==> config.mk <==
export PLATFORM = asap7
export DESIGN_NAME = maestro_hci_width_arbiter
export DESIGN_NICKNAME = d
export VERILOG_FILES = /design/src/rtl/maestro_hci_width_arbiter.sv
export SDC_FILE = /design/constraint.sdc
export NUM_CORES = 1
export LEC_CHECK = 0
export ABC_AREA = 1
export BUFFER_PORTS_ARGS = -buffer_cell BUFx2_ASAP7_75t_R
export CAP_MARGIN = 20
export CORE_ASPECT_RATIO = 0.75
export CORE_MARGIN = 0.75
export CORE_UTILIZATION = 50
export CORNER = WC
export CTS_BUF_LIST = BUFx8_ASAP7_75t_R
export CTS_CLUSTER_DIAMETER = 5
export DETAILED_ROUTE_END_ITERATION = 8
export HOLD_SLACK_MARGIN = 6.0
export PLACE_DENSITY = 0.73
export SLEW_MARGIN = 20
export SYNTH_ARGS = -nofsm -noshare
export SYNTH_HDL_FRONTEND = slang
export SYNTH_SLANG_ARGS = --single-unit
==> constraint.sdc <==
# times in ps, capacitances in fF
create_clock -name clk_i -period 1330 [get_ports clk_i]
set_input_delay 199.5 -clock clk_i [delete_from_list [all_inputs] [get_ports clk_i]]
set_output_delay 199.5 -clock clk_i [all_outputs]
set_load 5 [all_outputs]
==> src/rtl/maestro_hci_width_arbiter.sv <==
// Width-mode arbiter sharing one HWPE interconnect between a wide and a narrow initiator.
// Drains outstanding reads before every width switch so r_valid never crosses lane maps.
module maestro_hci_width_arbiter #(
    parameter int unsigned MAX_BURST       = 16,
    parameter int unsigned MAX_OUTSTANDING = 4,
    parameter bit          RESET_WIDE      = 1'b1,
    localparam int unsigned OW = $clog2(MAX_OUTSTANDING + 1),
    localparam int unsigned BW = $clog2(MAX_BURST + 1)
) (
    input  logic          clk_i,
    input  logic          rst_ni,
    input  logic          clear_i,
    input  logic          wide_req_i,
    input  logic          narrow_req_i,
    output logic          wide_gnt_o,
    output logic          narrow_gnt_o,
    output logic          wide_rvalid_o,
    output logic          narrow_rvalid_o,
    output logic          ic_req_o,
    input  logic          ic_gnt_i,
    input  logic          ic_rvalid_i,
    output logic          sel_o,
    output logic          busy_o,
    output logic [OW-1:0] outstanding_o
);

    typedef enum logic [1:0] {
        S_WIDE,
        S_NARROW,
        S_DRAIN_TO_WIDE,
        S_DRAIN_TO_NARROW
    } state_e;

    localparam state_e RESET_STATE = RESET_WIDE ? S_WIDE : S_NARROW;

    state_e         r_state;
    state_e         w_state_next;
    logic           r_sel;
    logic           r_owner;
    logic [OW-1:0]  r_out;
    logic [OW-1:0]  w_out_next;
    logic [BW-1:0]  r_burst;
    logic           w_sw;
    logic           w_req;
    logic           w_hs;
    logic           w_rv;
    logic           w_full;
    logic           w_bsat;
    logic           w_enter;

    assign w_full = (r_out == OW'(MAX_OUTSTANDING));
    assign w_bsat = (r_burst == BW'(MAX_BURST));

    always_comb begin
        w_sw  = 1'b0;
        w_req = 1'b0;
        unique case (r_state)
            S_WIDE: begin
                w_sw  = narrow_req_i & (~wide_req_i | w_bsat);
                w_req = wide_req_i & ~w_sw & ~w_full;
            end
            S_NARROW: begin
                w_sw  = wide_req_i & (~narrow_req_i | w_bsat);
                w_req = narrow_req_i & ~w_sw & ~w_full;
            end
            default: ;
        endcase
    end

    assign w_hs = w_req & ic_gnt_i;
    // r_valid with nothing in flight is dropped and never underflows the counter
    assign w_rv = ic_rvalid_i & (r_out != '0);

    always_comb begin
        w_out_next = r_out;
        unique case ({w_hs, w_rv})
            2'b10:   w_out_next = r_out + OW'(1);
            2'b01:   w_out_next = r_out - OW'(1);
            default: w_out_next = r_out;
        endcase
    end

    always_comb begin
        w_state_next = r_state;
        unique case (r_state)
            S_WIDE:            if (w_sw) w_state_next = S_DRAIN_TO_NARROW;
            S_NARROW:          if (w_sw) w_state_next = S_DRAIN_TO_WIDE;
            S_DRAIN_TO_WIDE:   if (w_out_next == '0) w_state_next = S_WIDE;
            S_DRAIN_TO_NARROW: if (w_out_next == '0) w_state_next = S_NARROW;
            default:           w_state_next = RESET_STATE;
        endcase
    end

    assign w_enter = busy_o & (w_state_next != r_state);

    always_ff @(posedge clk_i or negedge rst_ni) begin
        if (!rst_ni) begin
            r_state <= RESET_STATE;
            r_sel   <= RESET_WIDE;
            r_owner <= RESET_WIDE;
            r_out   <= '0;
            r_burst <= '0;
        end else if (clear_i) begin
            r_state <= RESET_STATE;
            r_sel   <= RESET_WIDE;
            r_owner <= RESET_WIDE;
            r_out   <= '0;
            r_burst <= '0;
        end else begin
            r_state <= w_state_next;
            r_out   <= w_out_next;
            if (w_hs) r_owner <= r_sel;
            if (w_enter) begin
                r_burst <= '0;
                r_sel   <= (w_state_next == S_WIDE);
            end else if (w_hs && !w_bsat) begin
                r_burst <= r_burst + BW'(1);
            end
        end
    end

    assign ic_req_o        = w_req;
    assign wide_gnt_o      = (r_state == S_WIDE) & w_hs;
    assign narrow_gnt_o    = (r_state == S_NARROW) & w_hs;
    assign wide_rvalid_o   = w_rv & r_owner;
    assign narrow_rvalid_o = w_rv & ~r_owner;
    assign sel_o           = r_sel;
    assign busy_o          = (r_state == S_DRAIN_TO_WIDE) |
                             (r_state == S_DRAIN_TO_NARROW);
    assign outstanding_o   = r_out;

`ifndef SYNTHESIS
    always_ff @(posedge clk_i) begin
        if (rst_ni && !clear_i) begin
            assert (!(ic_rvalid_i && r_out == '0))
            else $warning("stray r_valid with nothing outstanding ignored");
        end
    end
`endif

endmodule
==> results.ini, run 1 <==
[run_status]
status=completed

[clock_network]
cts_tree=built
cts_root_buf=BUFx8
insertion_delay_ps=61
cts_resized=0
clockBufferDepth=2
post-cts-setup-buffers=0
cts.sinks=12
ctsHtreeMaxLevel=1
cts_made_buffers=3
path_clk_slew_ps=18
cts_hold_buf=0

[setup_path]
path_max_fanout=5
reg2reg_from=r_state[1]
setup.worst_path.start_class=primary input
cp_data_required_time_ps=1131
cp.arrival_ps=495
critPathKind=primary input to primary output
endpoint_kind=primary output
worstSetupStartpoint=narrow_req_i

[job]
drv_cap=0

[global_route]
grt_max_degree=13
grt_use_m4_pct=2.85
grtUsagem3_pct=15.0
grt_pass1_wl_microns=426
grt_pass1_vias=990
grtUsageTotal_pct=7.32
use_m2_pct=15.6
busiest_layer=M2
grt-ovfl-total=0

[timing]
finalSetupTns_ps=0
maxSlewViolCount=0
setup_viol=0
period_needed_ps=695
hold_violations=0
rsz0062_at_grt=false
post-route-period-util_pct=52.2
clock_skew_ps=1.51
clock.fmax_ghz=1.44
tightest_slew_ps=130
relSlewSlack_pct=59.4

[power]
pwr_density_cell_mw_per_mm2=3240
power_uw=57.0
leakagePower_uw=0.183
vdd_drop_max_mv=0.587

[placement]
dp.cells=174
dp_hpwl_microns=196
io_buffer_count=16
placed_cell_area_sq_um=16.9
routabilityCongestion=0.495

[final_layout]
areaGrowthSynthToFinish_pct=20.6
fin_util_pct=61.7
fillers=165
multi_input_area_sq_um=8.50
drive_above_1_share_pct=34.7
final_cell_area_sq_um=17.6
fin_nets=152
antenna_cells=0
final_cells=178
seq_area_sq_um=4.55

[routing]
drt-vias-per-instance=5.76
first_iter_violations=5
ant_nets=0
vias=1025
wl_per_cell_microns=1.36
dr.pass1.iters=2
finalWirelength_microns=242
drcViolationCount=0

[floorplanning]
core_sq_um=28.5
placementRows=17
io_pins=17
die_area_sq_um=47.8
initial_core_util_pct=51.2
die_h_microns=6.18
die-width_microns=7.74

[yosys]
ys_ff_latch=12
syn_inst=116
avgSynthCellArea_sq_um=0.126
ys_seq_area_share_pct=31.2
synth.distinct_cells=24
synth_area_sq_um=14.6
synth_warnings=1

[worst_hold_path]
worstHoldStart=sel_o
worstHoldPathType=flop to flop

## synth_stat cells (all sizes together)
master      n  area, sq um
AND4        1        0.102
NAND3       5        0.802
DFFASRHQN  12         4.55
NAND2      17         1.66
AND2        8        0.700
NOR3        2        0.321
OR4         1        0.102
AO21        4        0.365
OAI21      10         1.17
NOR2       10        0.933
INV        23         1.15
XOR2        6        0.962
BUF         3        0.335
AOI21       7        0.816
TIEHI       1       0.0437
AND3        3        0.262
OA21        3        0.306
## metrics by stage
| step | setup slack (ps) | hold slack, ps |
|---|---|---|
| detailed placement | 637 | 110 |
| floorplan | 703 | 105 |
| global placement | 639 | 107 |
| finish | 635 | 110 |
| global route | 622 | 115 |
| CTS | 635 | 111 |
## kinds of logic after synthesis
family | after synthesis | synth area share [%]
buffers and inverters | 26 | 10.2
XOR/XNOR | 6 | 6.60
AO/OA/AOI/OAI | 24 | 18.2
AND/OR/NAND/NOR | 47 | 33.5
other | 1 | 0.300
flip-flops | 12 | 31.2
## routing by layer
layer  routed length [microns]  part of all wire (%)  vias to the layer above
M5                           8                   3.3                        0
M1                           -                     -                      402
M3                         118                    49                       44
M2                          97                    40                      561
M7                           0                     0                        -
M6                           0                     0                        0
M4                          17                   7.0                       18
## critical path, stage by stage
cell and delay [ps]:
BUFx2 31, AND3x1 50, INVx1 21, AOI21x1 22, OAI21x1 28, NOR2x1 48, AND3x1 50, BUFx2 43
## final timing paths
check / to / slack (ps) / cells after the start
worst max register to register: r_burst[0] / 759 / 11
worst min register to register: sel_o / 110 / 3
worst min-delay path: sel_o / 110 / 3
min in group asynchronous: r_burst[0] / 144 / 1
max in group asynchronous: sel_o / 1133 / 1
worst max-delay path: narrow_gnt_o / 635 / 8
## cell type report
type / instances / area share [%]
Sequential cell: 12 / 25.9
Multi-Input combinational cell: 77 / 48.3
Tap cell: 34 / 5.64
Clock buffer: 4 / 3.98
Timing Repair Buffer: 16 / 6.63
Inverter: 23 / 6.55
Tie cell: 12 / 2.99
## power by group
group | switching [uW] | internal, uW | total (uW)
logic | 22.2 | 12.4 | 34.7
clock network | 3.11 | 7.94 | 11.1
registers | 2.32 | 8.82 | 11.2
## state kept, by name, summed over array words and instances (netlist names)
register       cells
r_state            2
r_owner            1
sel_o              1
outstanding_o      3
r_burst            5
## cell usage in the layout, fill, tap and decap left out
cell type,instances
BUFx2,16
INVx1,15
NAND2x1,14
DFFASRHQNx1,12
TIEHIx1,12
OAI21x1,10
NOR2x1,9
AND2x2,8
AOI21x1,7
INVx2,6
XOR2x2,6
NAND3x1,5
BUFx8,4
NAND2x2,3
AND3x1,3
OA21x2,3
AO21x1,3
INVx3,2
NOR3x1,2
AO21x2,1
AND4x1,1
OR4x1,1
NOR2x2,1
Note: power is estimated with default switching activity, not from simulation.
==> run 2: changes to the inputs <==
- PLACE_DENSITY: 0.73 -> 0.76
- clock period: 1330 -> 610 ps (I/O delays scaled with it)
==> run 2 against run 1 <==
  * Sequential share of layout area is 0.11 points lower
  * Clock skew increased by 0.60 ps
  * Global-route usage shrank 0.16 points
  * Register-to-register slack got worse by 710 ps
  * First-iteration DRC count grew to 6.6 times the previous value
  * Worst setup slack worse by 580 ps
  * Final area rose by 0.41%
  * Worst hold slack lost 74 ps
  * Largest cell class unchanged
==> results.ini, run 2 (synthesis gave the netlist of run 1 again) <==
[setup_path]
cp_data_required_time_ps=519  ; -612 ps
setup.worst_path.start_class=flop
path_max_fanout=5  ; unchanged
max_stage_delay_ps=117  ; +67 ps
critPathKind=flop to primary output
endpoint_kind=primary output
cp.arrival_ps=466  ; -30 ps
cp_cell_sequence=NAND3x1 -> OAI21x1 -> AOI21x1 -> OAI21x1 -> NOR2x1 -> AND3x1 -> BUFx2
crit_path_frequent_cell=OAI21x1
cp_slowest_cell=DFFASRHQNx1

[power]
pwr_density_cell_mw_per_mm2=7060  ; +120%
power_uw=125  ; +120%
vdd_drop_max_mv=1.25  ; +110%
leakagePower_uw=0.184  ; +0.65%

[routing]
first_iter_violations=33  ; +28
finalWirelength_microns=244  ; +0.83%
dr.pass1.iters=2  ; unchanged
drt-vias-per-instance=5.77  ; +0.12%
ant_nets=0  ; unchanged
vias=1032  ; +0.68%
wl_per_cell_microns=1.36  ; +0.26%
drcViolationCount=0  ; unchanged

[final_layout]
largest_reg_flops=5  ; unchanged
fin_nets=153  ; +0.66%
top_register=r_burst
antenna_cells=0  ; unchanged
fillers=163  ; -1.2%
final_common_cell=BUFx2
layout_common_cells=17 x BUFx2, 15 x INVx1, 14 x NAND2x1, 12 x DFFASRHQNx1, 12 x TIEHIx1
multi_input_area_sq_um=8.50  ; unchanged
final_cell_area_sq_um=17.7  ; +0.41%
seq_area_sq_um=4.55  ; unchanged
areaGrowthSynthToFinish_pct=21.1
fin_util_pct=61.9  ; +0.26 points
drive_above_1_share_pct=35.2  ; +0.45 points

[clock_network]
cts_tree=built
cts_resized=0  ; unchanged
cts_made_buffers=3  ; unchanged
cts_root_buf=BUFx8
cts.sinks=12  ; unchanged
path_clk_slew_ps=18  ; about the same
cts_hold_buf=0  ; unchanged
ctsHtreeMaxLevel=1  ; unchanged
post-cts-setup-buffers=0  ; unchanged
clockBufferDepth=2  ; unchanged
insertion_delay_ps=60  ; about the same

[floorplanning]
initial_core_util_pct=51.2  ; unchanged
placementRows=17  ; unchanged
core_sq_um=28.5  ; unchanged
die_h_microns=6.18  ; unchanged
die-width_microns=7.74  ; unchanged
die_area_sq_um=47.8  ; unchanged
io_pins=17  ; unchanged

[worst_hold_path]
worstHoldPathType=primary input to asynchronous set/reset pin

[timing]
setup_viol=0  ; unchanged
period_needed_ps=557
clock_skew_ps=2.12  ; +0.603 ps
post-route-period-util_pct=91.3
clock.fmax_ghz=1.79
rsz0062_at_grt=false
finalSetupTns_ps=0  ; unchanged
tightest_slew_ps=87.4  ; -42.7 ps
hold_violations=0  ; unchanged
relSlewSlack_pct=72.7  ; +13 points
maxSlewViolCount=0  ; unchanged

[global_route]
grt_max_degree=13  ; unchanged
grt_pass1_wl_microns=414  ; -2.8%
grt_pass1_vias=960  ; -3.0%
grtUsageTotal_pct=7.16  ; -0.16 points
grt-ovfl-total=0  ; unchanged

[placement]
io_buffer_count=16  ; unchanged
routabilityCongestion=0.523  ; +5.7%
placed_cell_area_sq_um=17.0  ; +0.43%
dp_hpwl_microns=206  ; +4.9%

[run_status]
status=completed

[job]
drv_cap=0  ; unchanged

[run 2: where the power goes]
group / switching [uW] / total, uW / internal (uW)
registers: 4.55 / 23.8 / 19.2
clock network: 6.40 / 23.7 / 17.3
logic: 49.6 / 77.1 / 27.3
[run 2: critical path: cells and delay by family, from the launching register on]
| kind | cells | cell delay [ps] |
|---|---|---|
| buffers and inverters | 1 | 43 |
| AND/OR/NAND/NOR | 3 | 162 |
| AO/OA/AOI/OAI | 3 | 82 |
| flip-flops | 1 | 117 |
[run 2: worst paths after layout]
path                             from               end  slack, ps  cells after the start
min in group clk_i            clear_i  outstanding_o[0]         71                      2
min                            rst_ni        r_burst[0]         36                      1
max in group asynchronous      rst_ni             sel_o        523                      1
max                        r_burst[0]      narrow_gnt_o         53                      7
min reg2reg                   r_owner           r_owner        111                      2
max reg2reg                r_burst[0]        r_burst[4]         53                     12
[run 2: cell type report]
cell class | instances | area share [%]
Multi-Input combinational cell | 77 | 48.1
Tie cell | 12 | 2.97
Sequential cell | 12 | 25.8
Clock buffer | 4 | 3.96
Inverter | 23 | 6.52
Timing Repair Buffer | 17 | 7.02
Tap cell | 34 | 5.62
[run 2: routing by layer]
metal	vias up	GRT usage, %	wire length [microns]
M1	404	-	-
M2	570	16.9	109
M3	43	13.2	111
M4	15	2.94	17
M5	0	2.00	7
M6	0	0	0
M7	-	0	0
[run 2: stage by stage]
stage | cells | setup WS (ps) | hold WS (ps)
after global routing | 179 | 23.5 | 37.9
after global placement | 175 | 54.6 | 106
final | 179 | 52.9 | 35.8
after detailed placement | 175 | 50.3 | 106
after floorplan | 127 | 55.7 | 48.7
after CTS | 179 | 49.6 | 36.6
==> run 3: changes to the inputs <==
- CORE_UTILIZATION: 50 -> 40
- CTS_BUF_LIST: BUFx8_ASAP7_75t_R -> BUFx2_ASAP7_75t_R
- HOLD_SLACK_MARGIN: 6.0 -> 5.0
- PLACE_DENSITY: 0.76 -> unset
==> run 3 against run 2 <==
  * Cell count is 1.7% higher
  * Power decreased by 12%
  * Utilization down 13 points
  * Sequential share of layout area rose by 0.54 points
  * First-iteration DRC count decreased by 85%
  * Clock-buffer cell count is 1 lower
  * Clock power decreased by 59%
  * Fmax fell by 0.89%
  * Global-route usage decreased by 1.1 points
  * Critical path depth grew 5
  * Sequential cell count is the same
  * Worst hold slack lost 5.9 ps
==> results.ini, run 3 (synthesis gave the netlist of run 1 again) <==
[routing]
wl_m4_microns=23  ; +35%
drt-m2-wl_microns=104  ; -4.6%
wl_m3_microns=106  ; -4.5%
dr.pass1.iters=2  ; unchanged
routed.top_layer=M5
vias=981  ; -4.9%
finalWirelength_microns=240  ; -1.6%
ant_nets=0  ; unchanged
drt-vias-per-instance=5.39  ; -6.5%
wl_per_cell_microns=1.32  ; -3.3%
first_iter_violations=5  ; -85%
drcViolationCount=0  ; unchanged

[floorplanning]
placementRows=19  ; +2
initial_core_util_pct=41.1  ; -10 points
die-width_microns=8.47  ; +9.5%
die_h_microns=6.73  ; +8.9%
die_area_sq_um=57.0  ; +19%
core_sq_um=35.5  ; +24%
io_pins=17  ; unchanged

[global_route]
grt_pass1_vias=933  ; -2.8%
grtUsageTotal_pct=6.04  ; -1.1 points
grt_max_degree=13  ; unchanged
grt-ovfl-total=0  ; unchanged
grt_pass1_wl_microns=417  ; +0.72%

[placement]
io_buffer_count=16  ; unchanged
dp_hpwl_microns=199  ; -3.2%
placed_cell_area_sq_um=17.1  ; +0.69%
routabilityCongestion=0.537  ; +2.5%

[setup_path]
cp.arrival_ps=596  ; +130 ps
ff2ff_path_depth=12  ; unchanged
cp_slowest_cell=DFFASRHQNx1
setup.worst_path.start_class=flop
cp_data_required_time_ps=644  ; +125 ps
endpoint_kind=flop
critPathKind=flop to flop
path_max_fanout=5  ; unchanged
max_stage_delay_ps=123  ; +6 ps
cp_cell_sequence=NAND3x1 -> OAI21x1 -> AOI21x1 -> OAI21x1 -> NOR2x1 -> OAI21x1 -> NOR2x1 -> NAND2x1 -> NOR2x1 -> NAND2x1 -> XOR2x2 -> AND2x2

[clock_network]
path_clk_slew_ps=35  ; +17 ps
ctsHtreeMaxLevel=1  ; unchanged
insertion_delay_ps=60  ; about the same
cts_resized=0  ; unchanged
cts_made_buffers=3  ; unchanged
post-cts-setup-buffers=0  ; unchanged
cts.sinks=12  ; unchanged
cts_tree=built
cts_root_buf=BUFx2
clockBufferDepth=2  ; unchanged
cts_hold_buf=0  ; unchanged

[timing]
setup_viol=0  ; unchanged
hold_violations=0  ; unchanged
post-route-period-util_pct=92.2  ; +0.82 points
maxSlewViolCount=0  ; unchanged
finalSetupTns_ps=0  ; unchanged
tightest_slew_ps=89.3  ; +1.92 ps
rsz0062_at_grt=false
clock_skew_ps=5.46  ; +3.34 ps
clock.fmax_ghz=1.78  ; -0.89%
relSlewSlack_pct=72.1  ; -0.60 points
period_needed_ps=562  ; +5.03 ps

[worst_hold_path]
worstHoldPathType=primary input to asynchronous set/reset pin

[run_status]
status=completed

[final_layout]
drive_above_1_share_pct=34.7  ; -0.45 points
layout_common_cells=20 x BUFx2, 15 x INVx1, 14 x NAND2x1, 12 x DFFASRHQNx1, 12 x TIEHIx1
final_common_cell=BUFx2
fin_nets=153  ; unchanged
top_register=r_burst
fin_util_pct=48.8  ; -13 points
areaGrowthSynthToFinish_pct=18.6
final_cell_area_sq_um=17.3  ; -2.1%
antenna_cells=0  ; unchanged
largest_reg_flops=5  ; unchanged

[power]
vdd_drop_max_mv=1.24  ; -0.84%
pwr_density_cell_mw_per_mm2=6360  ; -9.9%
leakagePower_uw=0.173  ; -5.6%

[job]
drv_cap=0  ; unchanged

## run 3: cell count changes in the layout (fill, tap and decap cells not counted)
cell | previous run | this run
BUFx8 | 4 | 0
BUFx2 | 17 | 20
## run 3: final timing paths
| kind | start | endpoint | slack, ps |
|---|---|---|---|
| hold reg to reg | r_owner | r_owner | 109 |
| min in group clk_i | clear_i | outstanding_o[1] | 65 |
| hold / removal | rst_ni | r_burst[4] | 30 |
| max in group asynchronous | rst_ni | sel_o | 521 |
| setup reg to reg | r_burst[0] | r_burst[4] | 48 |
| setup / recovery | r_burst[0] | r_burst[4] | 48 |
## run 3: per-stage QoR
| stage | std cells | worst slack [ps] | power (uW) | hold WS (ps) |
|---|---|---|---|---|
| final | 182 | 47.9 | 110 | 29.8 |
| after global routing | 182 | 23.3 | 116 | 28.3 |
| after CTS | 182 | 47.8 | 111 | 30.3 |
| after detailed placement | 179 | 50.4 | 101 | 107 |
| after global placement | 179 | 48.9 | 101 | 107 |
| after floorplan | 127 | 55.7 | 90.9 | 48.7 |
## run 3: power breakdown
group | switching [uW] | internal (uW)
Combinational | 49.2 | 27.3
Clock | 5.75 | 3.95
Sequential | 4.45 | 19.1
## run 3: final cells by class
cell class / instances / area (sq um)
tie: 12 / 0.525
inverter: 23 / 1.15
multi-input combinational: 77 / 8.50
sequential: 12 / 4.55
timing repair buffer: 17 / 1.24
tap: 38 / 1.11
fill: 204 / 18.2
clock buffer: 3 / 0.219
## run 3: critical path, delay by kind of cell, from the launching register on
kind / cells / cell delay [ps]
flops: 1 / 123
simple gates: 7 / 243
xor+xnor: 1 / 49
compound gates: 4 / 119
## run 3: metal layers
layer / vias to the layer above / track usage (%)
M2: 521 / 14.8
M5: 0 / 0.902
M6: 0 / 0
M3: 45 / 11.3
M1: 403 / -
M7: - / 0
M4: 12 / 2.57
